[config.mk]
export PLATFORM = asap7
export DESIGN_NAME = reaction_timer_ctrl
export DESIGN_NICKNAME = d
export VERILOG_FILES = /design/src/rtl/reaction_timer_ctrl.sv
export SDC_FILE = /design/constraint.sdc
export NUM_CORES = 1
export LEC_CHECK = 0
export BUFFER_PORTS_ARGS = -buffer_cell BUFx2_ASAP7_75t_R
export CORE_MARGIN = 1.5
export CORE_UTILIZATION = 38
export CORNER = BC
export DETAILED_ROUTE_END_ITERATION = 16
export PLACE_DENSITY = 0.55
export SKIP_LAST_GASP = 1
export SLEW_MARGIN = 20
export SYNTH_ARGS = -nofsm -noshare
export SYNTH_HDL_FRONTEND = slang
export SYNTH_SLANG_ARGS = --single-unit
[constraint.sdc]
# times in ps, capacitances in fF
create_clock -name clk -period 330 [get_ports clk]
set_clock_uncertainty 20 [all_clocks]
set_input_delay 33 -clock clk [delete_from_list [all_inputs] [get_ports clk]]
set_output_delay 33 -clock clk [all_outputs]
set_load 10 [all_outputs]
[src/rtl/reaction_timer_ctrl.sv]
`default_nettype none
// ============================================================================
// Module      : reaction_timer_ctrl
// Description : Top-level sequencer for the reaction timer. It waits a
//               pseudo-random number of millisecond ticks, lights the
//               stimulus LED, and enables and clears the external BCD
//               millisecond counter. It captures the counter value when the
//               player reacts and keeps the best (lowest) time. It also
//               detects false starts and timeouts.
//
// Ports       : clk, rst          - clock, asynchronous active-high reset
//               start_btn         - one-cycle pulse, starts a trial
//               react_btn         - one-cycle pulse, player response
//               ms_tick           - one-cycle pulse every millisecond
//               clear_best        - one-cycle pulse, invalidates best_time
//               count_in          - current BCD counter value
//               cnt_clr, cnt_en   - clear / enable to the BCD counter
//               led               - stimulus LED
//               done, false_start,
//               timeout           - trial outcome flags
//               result            - captured reaction time (BCD)
//               best_time,
//               best_valid        - lowest valid result and its valid flag
// Revision    : 1.0 - initial release
// ============================================================================
module reaction_timer_ctrl #(
    parameter int          DIGITS       = 4,
    parameter int          MIN_DELAY_MS = 1000,
    parameter int          RAND_BITS    = 11,
    parameter logic [15:0] LFSR_SEED    = 16'hACE1
) (
    input  logic                clk,
    input  logic                rst,
    input  logic                start_btn,
    input  logic                react_btn,
    input  logic                ms_tick,
    input  logic                clear_best,
    input  logic [4*DIGITS-1:0] count_in,
    output logic                cnt_clr,
    output logic                cnt_en,
    output logic                led,
    output logic                done,
    output logic                false_start,
    output logic                timeout,
    output logic [4*DIGITS-1:0] result,
    output logic [4*DIGITS-1:0] best_time,
    output logic                best_valid
);

    localparam int c_CNT_W = 4 * DIGITS;
    // One spare bit above the largest loadable delay value.
    localparam int c_DLY_W = $clog2(MIN_DELAY_MS + (1 << RAND_BITS)) + 1;

    localparam logic [c_CNT_W-1:0] c_ALL_NINES = {DIGITS{4'h9}};
    localparam logic [c_DLY_W-1:0] c_MIN_DELAY = c_DLY_W'(MIN_DELAY_MS);
    localparam logic [c_DLY_W-1:0] c_DLY_ONE   = c_DLY_W'(1);

    typedef enum logic [2:0] {
        S_IDLE     = 3'd0,
        S_ARM      = 3'd1,
        S_WAIT     = 3'd2,
        S_STIM     = 3'd3,
        S_RESULT   = 3'd4,
        S_FALSE_ST = 3'd5,
        S_TMOUT    = 3'd6
    } state_t;

    state_t               r_state;
    state_t               w_state_nxt;
    logic [15:0]          r_lfsr;
    logic                 w_lfsr_fb;
    logic [c_DLY_W-1:0]   r_delay;
    logic [c_DLY_W-1:0]   w_delay_nxt;
    logic [c_CNT_W-1:0]   r_result;
    logic [c_CNT_W-1:0]   w_result_nxt;
    logic [c_CNT_W-1:0]   r_best;
    logic [c_CNT_W-1:0]   w_best_nxt;
    logic                 r_best_valid;
    logic                 w_best_valid_nxt;
    logic                 r_cnt_clr;
    logic                 r_led;
    logic                 r_done;
    logic                 r_false_start;
    logic                 r_timeout;

    // Fibonacci LFSR, taps 16,14,13,11. A nonzero seed keeps it off the
    // all-zero lock-up state.
    assign w_lfsr_fb = r_lfsr[15] ^ r_lfsr[13] ^ r_lfsr[12] ^ r_lfsr[10];

    // ------------------------------------------------------------------
    // State and datapath registers
    // ------------------------------------------------------------------
    always_ff @(posedge clk or posedge rst) begin
        if (rst) begin
            r_state       <= S_IDLE;
            r_lfsr        <= LFSR_SEED;
            r_delay       <= '0;
            r_result      <= '0;
            r_best        <= '0;
            r_best_valid  <= 1'b0;
            r_cnt_clr     <= 1'b0;
            r_led         <= 1'b0;
            r_done        <= 1'b0;
            r_false_start <= 1'b0;
            r_timeout     <= 1'b0;
        end else begin
            r_state       <= w_state_nxt;
            r_lfsr        <= {r_lfsr[14:0], w_lfsr_fb};
            r_delay       <= w_delay_nxt;
            r_result      <= w_result_nxt;
            r_best        <= w_best_nxt;
            r_best_valid  <= w_best_valid_nxt;
            // Flags are decoded from the next state so that each one is a
            // flop that is high exactly while its state is occupied.
            r_cnt_clr     <= (w_state_nxt == S_ARM);
            r_led         <= (w_state_nxt == S_STIM);
            r_done        <= (w_state_nxt == S_RESULT);
            r_false_start <= (w_state_nxt == S_FALSE_ST);
            r_timeout     <= (w_state_nxt == S_TMOUT);
        end
    end

    // ------------------------------------------------------------------
    // Next-state and datapath logic
    // ------------------------------------------------------------------
    always_comb begin
        w_state_nxt      = r_state;
        w_delay_nxt      = r_delay;
        w_result_nxt     = r_result;
        w_best_nxt       = r_best;
        w_best_valid_nxt = r_best_valid;

        case (r_state)
            S_IDLE: begin
                if (start_btn) begin
                    w_state_nxt = S_ARM;
                end
            end

            S_ARM: begin
                w_delay_nxt = c_MIN_DELAY + c_DLY_W'(r_lfsr[RAND_BITS-1:0]);
                w_state_nxt = S_WAIT;
            end

            S_WAIT: begin
                // A reaction on the final tick still counts as a false start.
                if (react_btn) begin
                    w_state_nxt = S_FALSE_ST;
                end else if (ms_tick) begin
                    if (r_delay <= c_DLY_ONE) begin
                        w_delay_nxt = '0;
                        w_state_nxt = S_STIM;
                    end else begin
                        w_delay_nxt = r_delay - c_DLY_ONE;
                    end
                end
            end

            S_STIM: begin
                if (react_btn) begin
                    w_state_nxt  = S_RESULT;
                    w_result_nxt = count_in;
                    // Legal BCD orders the same as plain binary.
                    if (!r_best_valid || (count_in < r_best)) begin
                        w_best_nxt       = count_in;
                        w_best_valid_nxt = 1'b1;
                    end
                end else if (count_in == c_ALL_NINES) begin
                    w_state_nxt  = S_TMOUT;
                    w_result_nxt = count_in;
                end
            end

            S_RESULT, S_FALSE_ST, S_TMOUT: begin
                if (start_btn) begin
                    w_state_nxt = S_ARM;
                end
            end

            default: begin
                w_state_nxt = S_IDLE;
            end
        endcase

        // Clearing the best time overrides an update in the same cycle.
        if (clear_best) begin
            w_best_nxt       = '0;
            w_best_valid_nxt = 1'b0;
        end
    end

    // ------------------------------------------------------------------
    // Outputs
    // ------------------------------------------------------------------
    // The counter enable follows the tick directly while stimulus is lit,
    // and is suppressed in the reaction cycle so the captured value is final.
    assign cnt_en      = r_led & ms_tick & ~react_btn;
    assign cnt_clr     = r_cnt_clr;
    assign led         = r_led;
    assign done        = r_done;
    assign false_start = r_false_start;
    assign timeout     = r_timeout;
    assign result      = r_result;
    assign best_time   = r_best;
    assign best_valid  = r_best_valid;

endmodule
`default_nettype wire
==> results.sh, run 1 <==
export IMPL_first_global_vias=3900
export IMPL_use_m3_pct=13.32
export IMPL_grt_max_degree=34
export IMPL_vias_per_cell=6.501
export IMPL_grt_util_m4_pct=2.052
export IMPL_ys_warn_count=1
export IMPL_clock_latency_ps=47
export IMPL_pwr_density_cell_mw_per_mm2=20430
export IMPL_post_route_drc_count=0
export IMPL_cts_sinks=70
export IMPL_yosysUniqueCellTypes=37
export IMPL_synth_cells=397
export IMPL_start_kind="register"
export IMPL_busiest_layer="M2"
export IMPL_nets=579
export IMPL_synth_top_cell_by_area="DFFASRHQNx1"
export IMPL_routedWlPerCell_microns=1.877
export IMPL_grt_use_m2_pct=14.00
export IMPL_die_height_microns=15.24
export IMPL_fin_hold_ws_ps=2.873
export IMPL_layout_drive_gt1_share_pct=36.36
export IMPL_yosys_top_cells_area="DFFASRHQNx1 47%, INVx1 6.1%, OA21x2 5.6%"
export IMPL_io_pins=61
export IMPL_max_slew_margin_rel_pct=61.05
export IMPL_hold_class="in2async"
export IMPL_tns_ps=0
export IMPL_htreeDepth=3
export IMPL_synthTopCellsByCount="79 x INVx1, 70 x DFFASRHQNx1, 33 x AO21x1"
export IMPL_synthFlopType="DFFASRHQNx1"
export IMPL_synthArstFlopShare_pct=100.0
export IMPL_syn_to_final_growth_pct=21.99
export IMPL_max_cap_violations=0
export IMPL_diodes=0
export IMPL_finalHoldViolCount=0
export IMPL_gr_total_overflow=0
export IMPL_drtPass1Iterations=4
export IMPL_tightestPinTransition_ps=124.6
export IMPL_die_area_sq_um=232.3
export IMPL_ys_ff_latch=70
export IMPL_period_share_pct=90.02
export IMPL_yosysTopAreaCellShare_pct=46.59
export IMPL_rrSetupSlack_ps=33
export IMPL_start_util_pct=39.28
export IMPL_gp_congestion=0.5160
export IMPL_clock_fmax_mhz=3366
export IMPL_die_w_microns=15.24
export IMPL_critPathKind="reg2reg"
export IMPL_clockBufferDepth=2
export IMPL_leakage_nw=32.37
export IMPL_crit_fanout=17
export IMPL_rsz0062_at_grt="false"
export IMPL_synth_area_per_cell_sq_um=0.1434
export IMPL_endpoint_kind="register"
export IMPL_std_cell_rows=44
export IMPL_clockRootBuffer="BUFx4"
export IMPL_grt_usage_pct=6.540
export IMPL_worstPathRequired_ps=342
export IMPL_cts_buffers_inserted=9
export IMPL_grt_pass1_wl_microns=1942
export IMPL_portBuffers=60
export IMPL_maxSlewViolCount=0
export IMPL_final_antenna_net_count=0
export IMPL_nFillCells=753
export IMPL_crit_arrival_ps=309
export IMPL_status="finished, final reports clean"
export IMPL_vias=4219
export IMPL_yosysMostFrequentCell="INVx1"
export IMPL_routed_wl_microns=1218
export IMPL_drt_initial_drc_count=116
export IMPL_fin_crit_ps=297.1
export IMPL_final_setup_viol_count=0
export IMPL_cts_tree="built"
export IMPL_synthesis_area_sq_um=56.95
export IMPL_irDropWorstVdd_uv=3446
export IMPL_clk_pin_slew_ps=16
export IMPL_coreArea_sq_um=145.0
export IMPL_dpl_hpwl_microns=898.4
export IMPL_synth_seq_area_share_pct=46.59
layout make-up:
type,instances,area [sq um],share of cell area [%]
timing repair buffer,100,7.348,10.58
clock buffer,15,1.764,2.539
inverter,79,3.470,4.995
multi-input combinational,227,24.73,35.59
tap,88,2.566,3.694
tie,70,3.062,4.407
sequential,70,26.54,38.20
repair_timing:
| item | CTS | global route |
|---|---|---|
| setup buffers | 0 | 0 |
| hold endpoints to repair | 54 | 0 |
| resized for setup | 0 | 0 |
| hold buffers | 36 | 0 |
| endpoints found under the setup margin | 0 | 0 |
report_power, final:
group | total [mW] | switching (mW) | leakage, nW | internal [mW]
clock network | 0.233 | 0.106 | 1.38 | 0.127
logic | 0.751 | 0.460 | 23.4 | 0.291
registers | 0.436 | 0.0663 | 7.55 | 0.370
total | 1.42 | 0.632 | 32.4 | 0.787
per-stage QoR:
stage,area (sq um),worst slack [ps],util (%),cells,power [mW]
finish,69.47,32.93,47.92,649,1.420
global route,69.47,22.83,47.92,649,1.466
CTS,69.47,34.99,47.92,649,1.426
detailed placement,65.09,36.71,44.89,598,1.184
global placement,65.09,42.59,44.89,598,1.183
floorplan,59.97,84.49,-,466,1.090
layout by cell type (no fill, tap or decap), types with 5 or more instances in the layout:
master	instances
XNOR2x2	6
AND4x1	9
OAI21x1	20
TIEHIx1	70
OR2x2	19
BUFx4	9
AO22x1	7
INVx1	78
AND3x1	9
OA21x2	31
BUFx2	98
AO21x1	33
OR4x1	16
XOR2x2	9
OA211x2	6
AOI21x1	6
AND2x2	10
NAND2x1	5
DFFASRHQNx1	70
NOR2x1	7
cell families (layout without fill, tap and decap cells):
| logic type | Yosys count | count (layout) | synth area share, % |
|---|---|---|---|
| AO/OA/AOI/OAI | 120 | 120 | 23.20 |
| buffers and inverters | 99 | 194 | 9.908 |
| AND/OR/NAND/NOR | 87 | 87 | 14.62 |
| flip-flops | 70 | 70 | 46.59 |
| XOR/XNOR | 18 | 18 | 5.146 |
| adder cells (fa/ha/maj) | 2 | 2 | 0.4608 |
| other | 1 | 70 | 0.07680 |
state kept, by name, summed over array words and instances, names as in the netlist, 3 cells and up:
| signal | flops |
|---|---|
| r_state | 3 |
| best_time | 16 |
| r_delay | 13 |
| result | 16 |
| r_lfsr | 16 |
final timing paths:
kind | depth (start not counted) | endpoint | startpoint
max | 6 | best_time[12] | best_time[15]
min | 3 | r_lfsr[9] | rst
max reg2reg | 6 | best_time[12] | best_time[15]
min reg2reg | 1 | r_lfsr[15] | r_lfsr[14]
max in group asynchronous | 4 | best_time[8] | rst
min in group clk | 5 | best_time[1] | count_in[1]
per-layer routing:
| metal | up-vias | part of all wire [%] | wire length [microns] |
|---|---|---|---|
| M7 | - | 0 | 0 |
| M6 | 0 | 0 | 0 |
| M5 | 0 | 4.1 | 50 |
| M4 | 50 | 6.3 | 77 |
| M3 | 201 | 50 | 612 |
| M2 | 2390 | 39 | 478 |
| M1 | 1578 | - | - |
worst max-delay path, stage by stage, from the launching register on:
cell and delay, ps:
DFFASRHQNx1 55, XOR2x1 21, AND5x1 33, AND2x2 16, AO221x1 56, NOR2x2 55, OAI21x1 20
Note: power is estimated with default switching activity, not from simulation.
==> run 2, diff against run 1 <==
--- a/config.mk
+++ b/config.mk
@@ -6,11 +6,13 @@
 export NUM_CORES = 1
 export LEC_CHECK = 0
 export BUFFER_PORTS_ARGS = -buffer_cell BUFx2_ASAP7_75t_R
+export CELL_PAD_IN_SITES_DETAIL_PLACEMENT = 1
+export CELL_PAD_IN_SITES_GLOBAL_PLACEMENT = 2
 export CORE_MARGIN = 1.5
 export CORE_UTILIZATION = 38
 export CORNER = BC
 export DETAILED_ROUTE_END_ITERATION = 16
-export PLACE_DENSITY = 0.55
+export PLACE_DENSITY = 0.77
 export SKIP_LAST_GASP = 1
 export SLEW_MARGIN = 20
 export SYNTH_ARGS = -nofsm -noshare
==> results.sh, run 2 (synthesis gave the netlist of run 1 again) <==
export IMPL_max_cap_violations=0
export IMPL_clockRootBuffer="BUFx4"
export IMPL_nFillCells=981
export IMPL_period_share_pct=86.73
export IMPL_coreArea_sq_um=145.0
export IMPL_rsz0062_at_grt="false"
export IMPL_layout_drive_gt1_share_pct=36.48
export IMPL_cts_sinks=70
export IMPL_worstPathRequired_ps=342
export IMPL_htreeDepth=3
export IMPL_routedWlPerCell_microns=2.003
export IMPL_final_common_cell="BUFx2"
export IMPL_crit_fanout=17
export IMPL_tns_ps=0
export IMPL_post_cts_setup_buffer_count=0
export IMPL_placed_cell_area_sq_um=65.09
export IMPL_detailroute_wirelength_m4_microns=76
export IMPL_pwr_density_cell_mw_per_mm2=20950
export IMPL_final_cell_mix="97 x BUFx2, 78 x INVx1, 70 x DFFASRHQNx1, 70 x TIEHIx1, 33 x AO21x1"
export IMPL_finalHoldViolCount=0
export IMPL_clockBufferDepth=2
export IMPL_final_setup_viol_count=0
export IMPL_cts_buffers_inserted=9
export IMPL_first_global_vias=4069
export IMPL_syn_to_final_growth_pct=22.61
export IMPL_die_area_sq_um=232.3
export IMPL_post_route_drc_count=0
export IMPL_clock_latency_ps=47
export IMPL_std_cell_rows=44
export IMPL_start_util_pct=39.28
export IMPL_leakage_nw=32.85
export IMPL_irDropWorstVdd_uv=4382
export IMPL_tightestPinTransition_ps=159.2
export IMPL_gr_total_overflow=0
export IMPL_finalNonFillerCells=650
export IMPL_diodes=0
export IMPL_fin_crit_ps=286.2
export IMPL_critPathKind="reg2reg"
export IMPL_cts_resized_gates=0
export IMPL_grt_max_degree=47
export IMPL_gp_congestion=0.5103
export IMPL_vias=4234
export IMPL_endpoint_kind="register"
export IMPL_top_layer_used="M5"
export IMPL_cts_tree="built"
export IMPL_final_antenna_net_count=0
export IMPL_m2_length_microns=513
export IMPL_grt_usage_pct=7.097
export IMPL_clock_fmax_mhz=3494
export IMPL_grt_pass1_wl_microns=2077
export IMPL_start_kind="register"
export IMPL_die_w_microns=15.24
export IMPL_hold_class="in2reg"
export IMPL_max_slew_margin_rel_pct=50.25
export IMPL_finish_instance_area_sq_um=69.82
export IMPL_clk_pin_slew_ps=18
export IMPL_dp_cells=598
export IMPL_vias_per_cell=6.514
export IMPL_crit_arrival_ps=299
export IMPL_portBuffers=60
export IMPL_die_height_microns=15.24
export IMPL_drtPass1Iterations=3
export IMPL_fin_util_pct=48.16
export IMPL_routed_wl_microns=1302
export IMPL_maxSlewViolCount=0
export IMPL_io_pins=61
export IMPL_wl_m3_microns=664
export IMPL_status="finished, final reports clean"
export IMPL_dpl_hpwl_microns=942.2
export IMPL_drt_initial_drc_count=54
export IMPL_nets=579
-- run 2: final cells by class --
type / count / area, sq um / share of cell area, %
Inverter: 79 / 3.470 / 4.970
Sequential cell: 70 / 26.54 / 38.00
Multi-Input combinational cell: 227 / 24.73 / 35.41
Timing Repair Buffer: 100 / 7.348 / 10.52
Tie cell: 70 / 3.062 / 4.385
Clock inverter: 1 / 0.07290 / 0.1044
Tap cell: 88 / 2.566 / 3.675
Clock buffer: 15 / 2.041 / 2.923
-- run 2: critical path, stage by stage (launching register included) --
cell,delay (ps)
DFFASRHQNx1,57
XOR2x1,22
AND5x1,34
AND4x1,25
OA21x2,36
NOR2x2,46
OAI21x1,20
-- run 2: timing repair --
item,4_1_cts,5_1_grt
hold buffers,36,0
hold endpoints to repair,35,0
setup endpoints to repair,0,0
-- run 2: worst paths after layout --
path / startpoint / end / slack, ps / depth (start not counted)
max: best_time[15] / best_time[5] / 44 / 6
min: count_in[0] / best_time[0] / 3 / 5
max reg2reg: best_time[15] / best_time[5] / 44 / 6
min reg2reg: r_lfsr[14] / r_lfsr[15] / 12 / 1
max in group asynchronous: rst / timeout / 191 / 4
min in group asynchronous: rst / result[13] / 9 / 3
-- run 2: stage by stage --
stage | worst slack [ps] | hold WS (ps) | power (mW)
final | 43.78 | 2.528 | 1.463
after global routing | 37.51 | 1.130 | 1.514
after CTS | 46.84 | 0.7501 | 1.472
after detailed placement | 50.69 | 11.61 | 1.192
after global placement | 53.77 | 11.17 | 1.188
after floorplan | 84.49 | 10.83 | 1.090
-- run 2: power by group --
| group | total (mW) | internal [mW] | switching, mW |
|---|---|---|---|
| Combinational | 0.755 | 0.292 | 0.463 |
| Clock | 0.272 | 0.158 | 0.113 |
| Sequential | 0.436 | 0.370 | 0.0666 |
-- run 2: metal layers --
layer  global-route usage, %  vias to the layer above
M1                         -                     1578
M2                     15.36                     2434
M3                     14.62                      178
M4                     2.052                       44
M5                     2.516                        0
M6                         0                        0
M7                         0                        -
==> run 3, diff against run 2 <==
--- a/config.mk
+++ b/config.mk
@@ -5,6 +5,7 @@
 export SDC_FILE = /design/constraint.sdc
 export NUM_CORES = 1
 export LEC_CHECK = 0
+export ABC_AREA = 1
 export BUFFER_PORTS_ARGS = -buffer_cell BUFx2_ASAP7_75t_R
 export CELL_PAD_IN_SITES_DETAIL_PLACEMENT = 1
 export CELL_PAD_IN_SITES_GLOBAL_PLACEMENT = 2
==> constraint.sdc (replaced) <==
# times in ps, capacitances in fF
create_clock -name clk -period 290 [get_ports clk]
set_clock_uncertainty 20 [all_clocks]
set_input_delay 29 -clock clk [delete_from_list [all_inputs] [get_ports clk]]
set_output_delay 29 -clock clk [all_outputs]
set_load 10 [all_outputs]
==> results.sh, run 3 <==
export IMPL_period_share_pct=88.43
export IMPL_drt_initial_drc_count=55
export IMPL_pwr_density_cell_mw_per_mm2=22440
export IMPL_io_pins=61
export IMPL_die_area_sq_um=260.2
export IMPL_critPathKind="reg2reg"
export IMPL_vias=4489
export IMPL_multi_input_area_sq_um=32.63
export IMPL_clockRootBuffer="BUFx4"
export IMPL_fin_crit_ps=256.4
export IMPL_routed_wl_microns=1335
export IMPL_r2r_cells=11
export IMPL_ys_ff_latch=70
export IMPL_rsz0062_at_grt="false"
export IMPL_crit_path_max_incr_delay_ps=59
export IMPL_die_w_microns=16.13
export IMPL_cts_sinks=70
export IMPL_gr_total_overflow=0
export IMPL_die_height_microns=16.13
export IMPL_cts_buffers_inserted=9
export IMPL_clk_pin_slew_ps=18
export IMPL_tightestPinTransition_ps=95.27
export IMPL_cp_num_cells=11
export IMPL_synthTopCellsByCount="89 x INVx1, 70 x DFFASRHQNx1, 60 x NOR2x1"
export IMPL_clock_fmax_mhz=3900
export IMPL_leakage_nw=38.83
export IMPL_irDropWorstVdd_uv=5563
export IMPL_final_cell_mix="97 x BUFx2, 88 x INVx1, 70 x DFFASRHQNx1, 70 x TIEHIx1, 60 x NOR2x1"
export IMPL_finalHoldViolCount=0
export IMPL_m2_length_microns=530
export IMPL_drtPass1Iterations=4
export IMPL_syn_to_final_growth_pct=21.02
export IMPL_synthFlopType="DFFASRHQNx1"
export IMPL_cts_tree="built"
export IMPL_portBuffers=60
export IMPL_path_cells="XNOR2x1, NOR2x2, NAND2x2, INVx2, AOI21x1, OAI21x1, AOI21x1, BUFx3, OAI21x1, BUFx2, NAND2x1"
export IMPL_grt_max_degree=27
export IMPL_start_kind="register"
export IMPL_yosysTopAreaCellShare_pct=40.49
export IMPL_clock_latency_ps=48
export IMPL_wl_m3_microns=679
export IMPL_synth_top_cell_by_area="DFFASRHQNx1"
export IMPL_grt_pass1_wl_microns=2180
export IMPL_finalNonFillerCells=757
export IMPL_maxSlewViolCount=0
export IMPL_first_global_vias=4480
export IMPL_critPathTopFamily="flip-flops"
export IMPL_synth_seq_area_share_pct=40.49
export IMPL_final_setup_viol_count=0
export IMPL_worstPathBufferInverterCount=3
export IMPL_layout_drive_gt1_share_pct=28.59
export IMPL_crit_arrival_ps=270
export IMPL_ys_warn_count=1
export IMPL_rrSetupSlack_ps=34
export IMPL_synthesis_area_sq_um=65.54
export IMPL_slowest_stage="DFFASRHQNx1"
export IMPL_endpoint_kind="register"
export IMPL_top_layer_used="M5"
export IMPL_nets=678
export IMPL_r2r_start="best_time[15]"
export IMPL_placed_cell_area_sq_um=74.74
export IMPL_synth_area_per_cell_sq_um=0.1348
export IMPL_endpoint="best_time[13]"
export IMPL_max_slew_margin_rel_pct=70.23
export IMPL_r2r_end="best_time[13]"
export IMPL_routedWlPerCell_microns=1.764
export IMPL_synth_cells=486
export IMPL_gp_congestion=0.5389
export IMPL_tns_ps=0
export IMPL_ff_latch_area_sq_um=26.54
export IMPL_start_util_pct=38.70
export IMPL_diodes=0
export IMPL_finish_instance_area_sq_um=79.32
export IMPL_yosysUniqueCellTypes=32
export IMPL_yosysMostFrequentCell="INVx1"
export IMPL_yosys_top_cells_area="DFFASRHQNx1 40%, NOR2x1 8.0%, NAND2x1 6.4%"
export IMPL_hold_class="in2reg"
export IMPL_worstPathRequired_ps=304
export IMPL_final_common_cell="BUFx2"
export IMPL_post_route_drc_count=0
export IMPL_grt_usage_pct=6.487
export IMPL_max_cap_violations=0
export IMPL_coreArea_sq_um=169.4
export IMPL_dpl_hpwl_microns=1040
export IMPL_clockBufferDepth=2
export IMPL_dp_cells=704
export IMPL_nFillCells=1192
export IMPL_synthArstFlopShare_pct=100.0
export IMPL_crit_fanout=16
export IMPL_detailroute_wirelength_m4_microns=69
export IMPL_final_antenna_net_count=0
export IMPL_critPathLaunch="best_time[15]"
export IMPL_vias_per_cell=5.930
export IMPL_status="finished, final reports clean"
export IMPL_htreeDepth=3
export IMPL_std_cell_rows=48
## run 3: changes by cell type after synthesis, sizes merged, moves of 7 or more
cell	change
AND4	-7
AOI21	+23
OR2	-19
OR4	-11
INV	+16
NOR2	+54
OA21	-17
NAND2	+54
AO22	-7
OAI21	+8
NAND3	+9
## run 3: how the worst min path moves through the flow
stage / depth (start not counted) / endpoint / from
floorplan: 1 / r_lfsr[12] / r_lfsr[11]
global placement: 1 / r_lfsr[15] / r_lfsr[14]
detailed placement: 1 / r_lfsr[12] / r_lfsr[11]
CTS: 5 / best_time[8] / count_in[8]
global route: 4 / result[9] / count_in[9]
finish: 4 / result[9] / count_in[9]
## run 3: cell type report
type	count	share of cell area, %
repair buffers	108	10.28
clock buffers	12	1.967
flip-flops and latches	70	33.46
multi-input cells	302	41.14
tie cells	70	3.860
clock inverters	4	0.4044
well taps	96	3.529
inverters	95	5.368
## run 3: timing repair
action / 4_1_cts / 5_1_grt
hold endpoints to repair: 54 / 0
setup buffers: 0 / 0
hold buffers: 37 / 0
gates resized for setup: 0 / 0
## run 3: cells by family (layout without fill, tap and decap cells)
| family | after synthesis | after routing | synth area share (%) |
|---|---|---|---|
| AND/OR/NAND/NOR | 168 | 168 | 25.18 |
| buffers and inverters | 113 | 219 | 9.655 |
| AO/OA/AOI/OAI | 107 | 107 | 17.84 |
| flip-flops | 70 | 70 | 40.49 |
| XOR/XNOR | 27 | 27 | 6.763 |
| other | 1 | 70 | 0.06674 |
## run 3: power breakdown
part | total [mW] | switching (mW) | internal (mW)
logic | 0.997 | 0.649 | 0.349
clock network | 0.286 | 0.142 | 0.144
registers | 0.497 | 0.0794 | 0.417
total | 1.78 | 0.870 | 0.910
## run 3: stage by stage
step,setup slack [ps],hold WS (ps),power [mW],utilization (%)
after floorplan,48.39,10.83,1.366,-
after global placement,44.85,11.60,1.488,44.13
after detailed placement,41.81,11.85,1.496,44.13
after CTS,35.37,0.05554,1.795,46.83
after global routing,26.64,0.7670,1.851,46.83
final,33.57,2.470,1.780,46.83
## run 3: layer usage
layer  track usage, %  vias up
M4              1.763       53
M2              13.73     2533
M3              13.53      136
M1                  -     1767
M5              2.473        0
M7                  0        -
M6                  0        0
## run 3: worst reg2reg max path, stage by stage (launching register included)
cell and delay [ps]:
DFFASRHQNx1 59, XNOR2x1 25, NOR2x2 15, NAND2x2 15, INVx2 9, AOI21x1 11
OAI21x1 10, AOI21x1 9, BUFx3 30, OAI21x1 14, BUFx2 16, NAND2x1 8
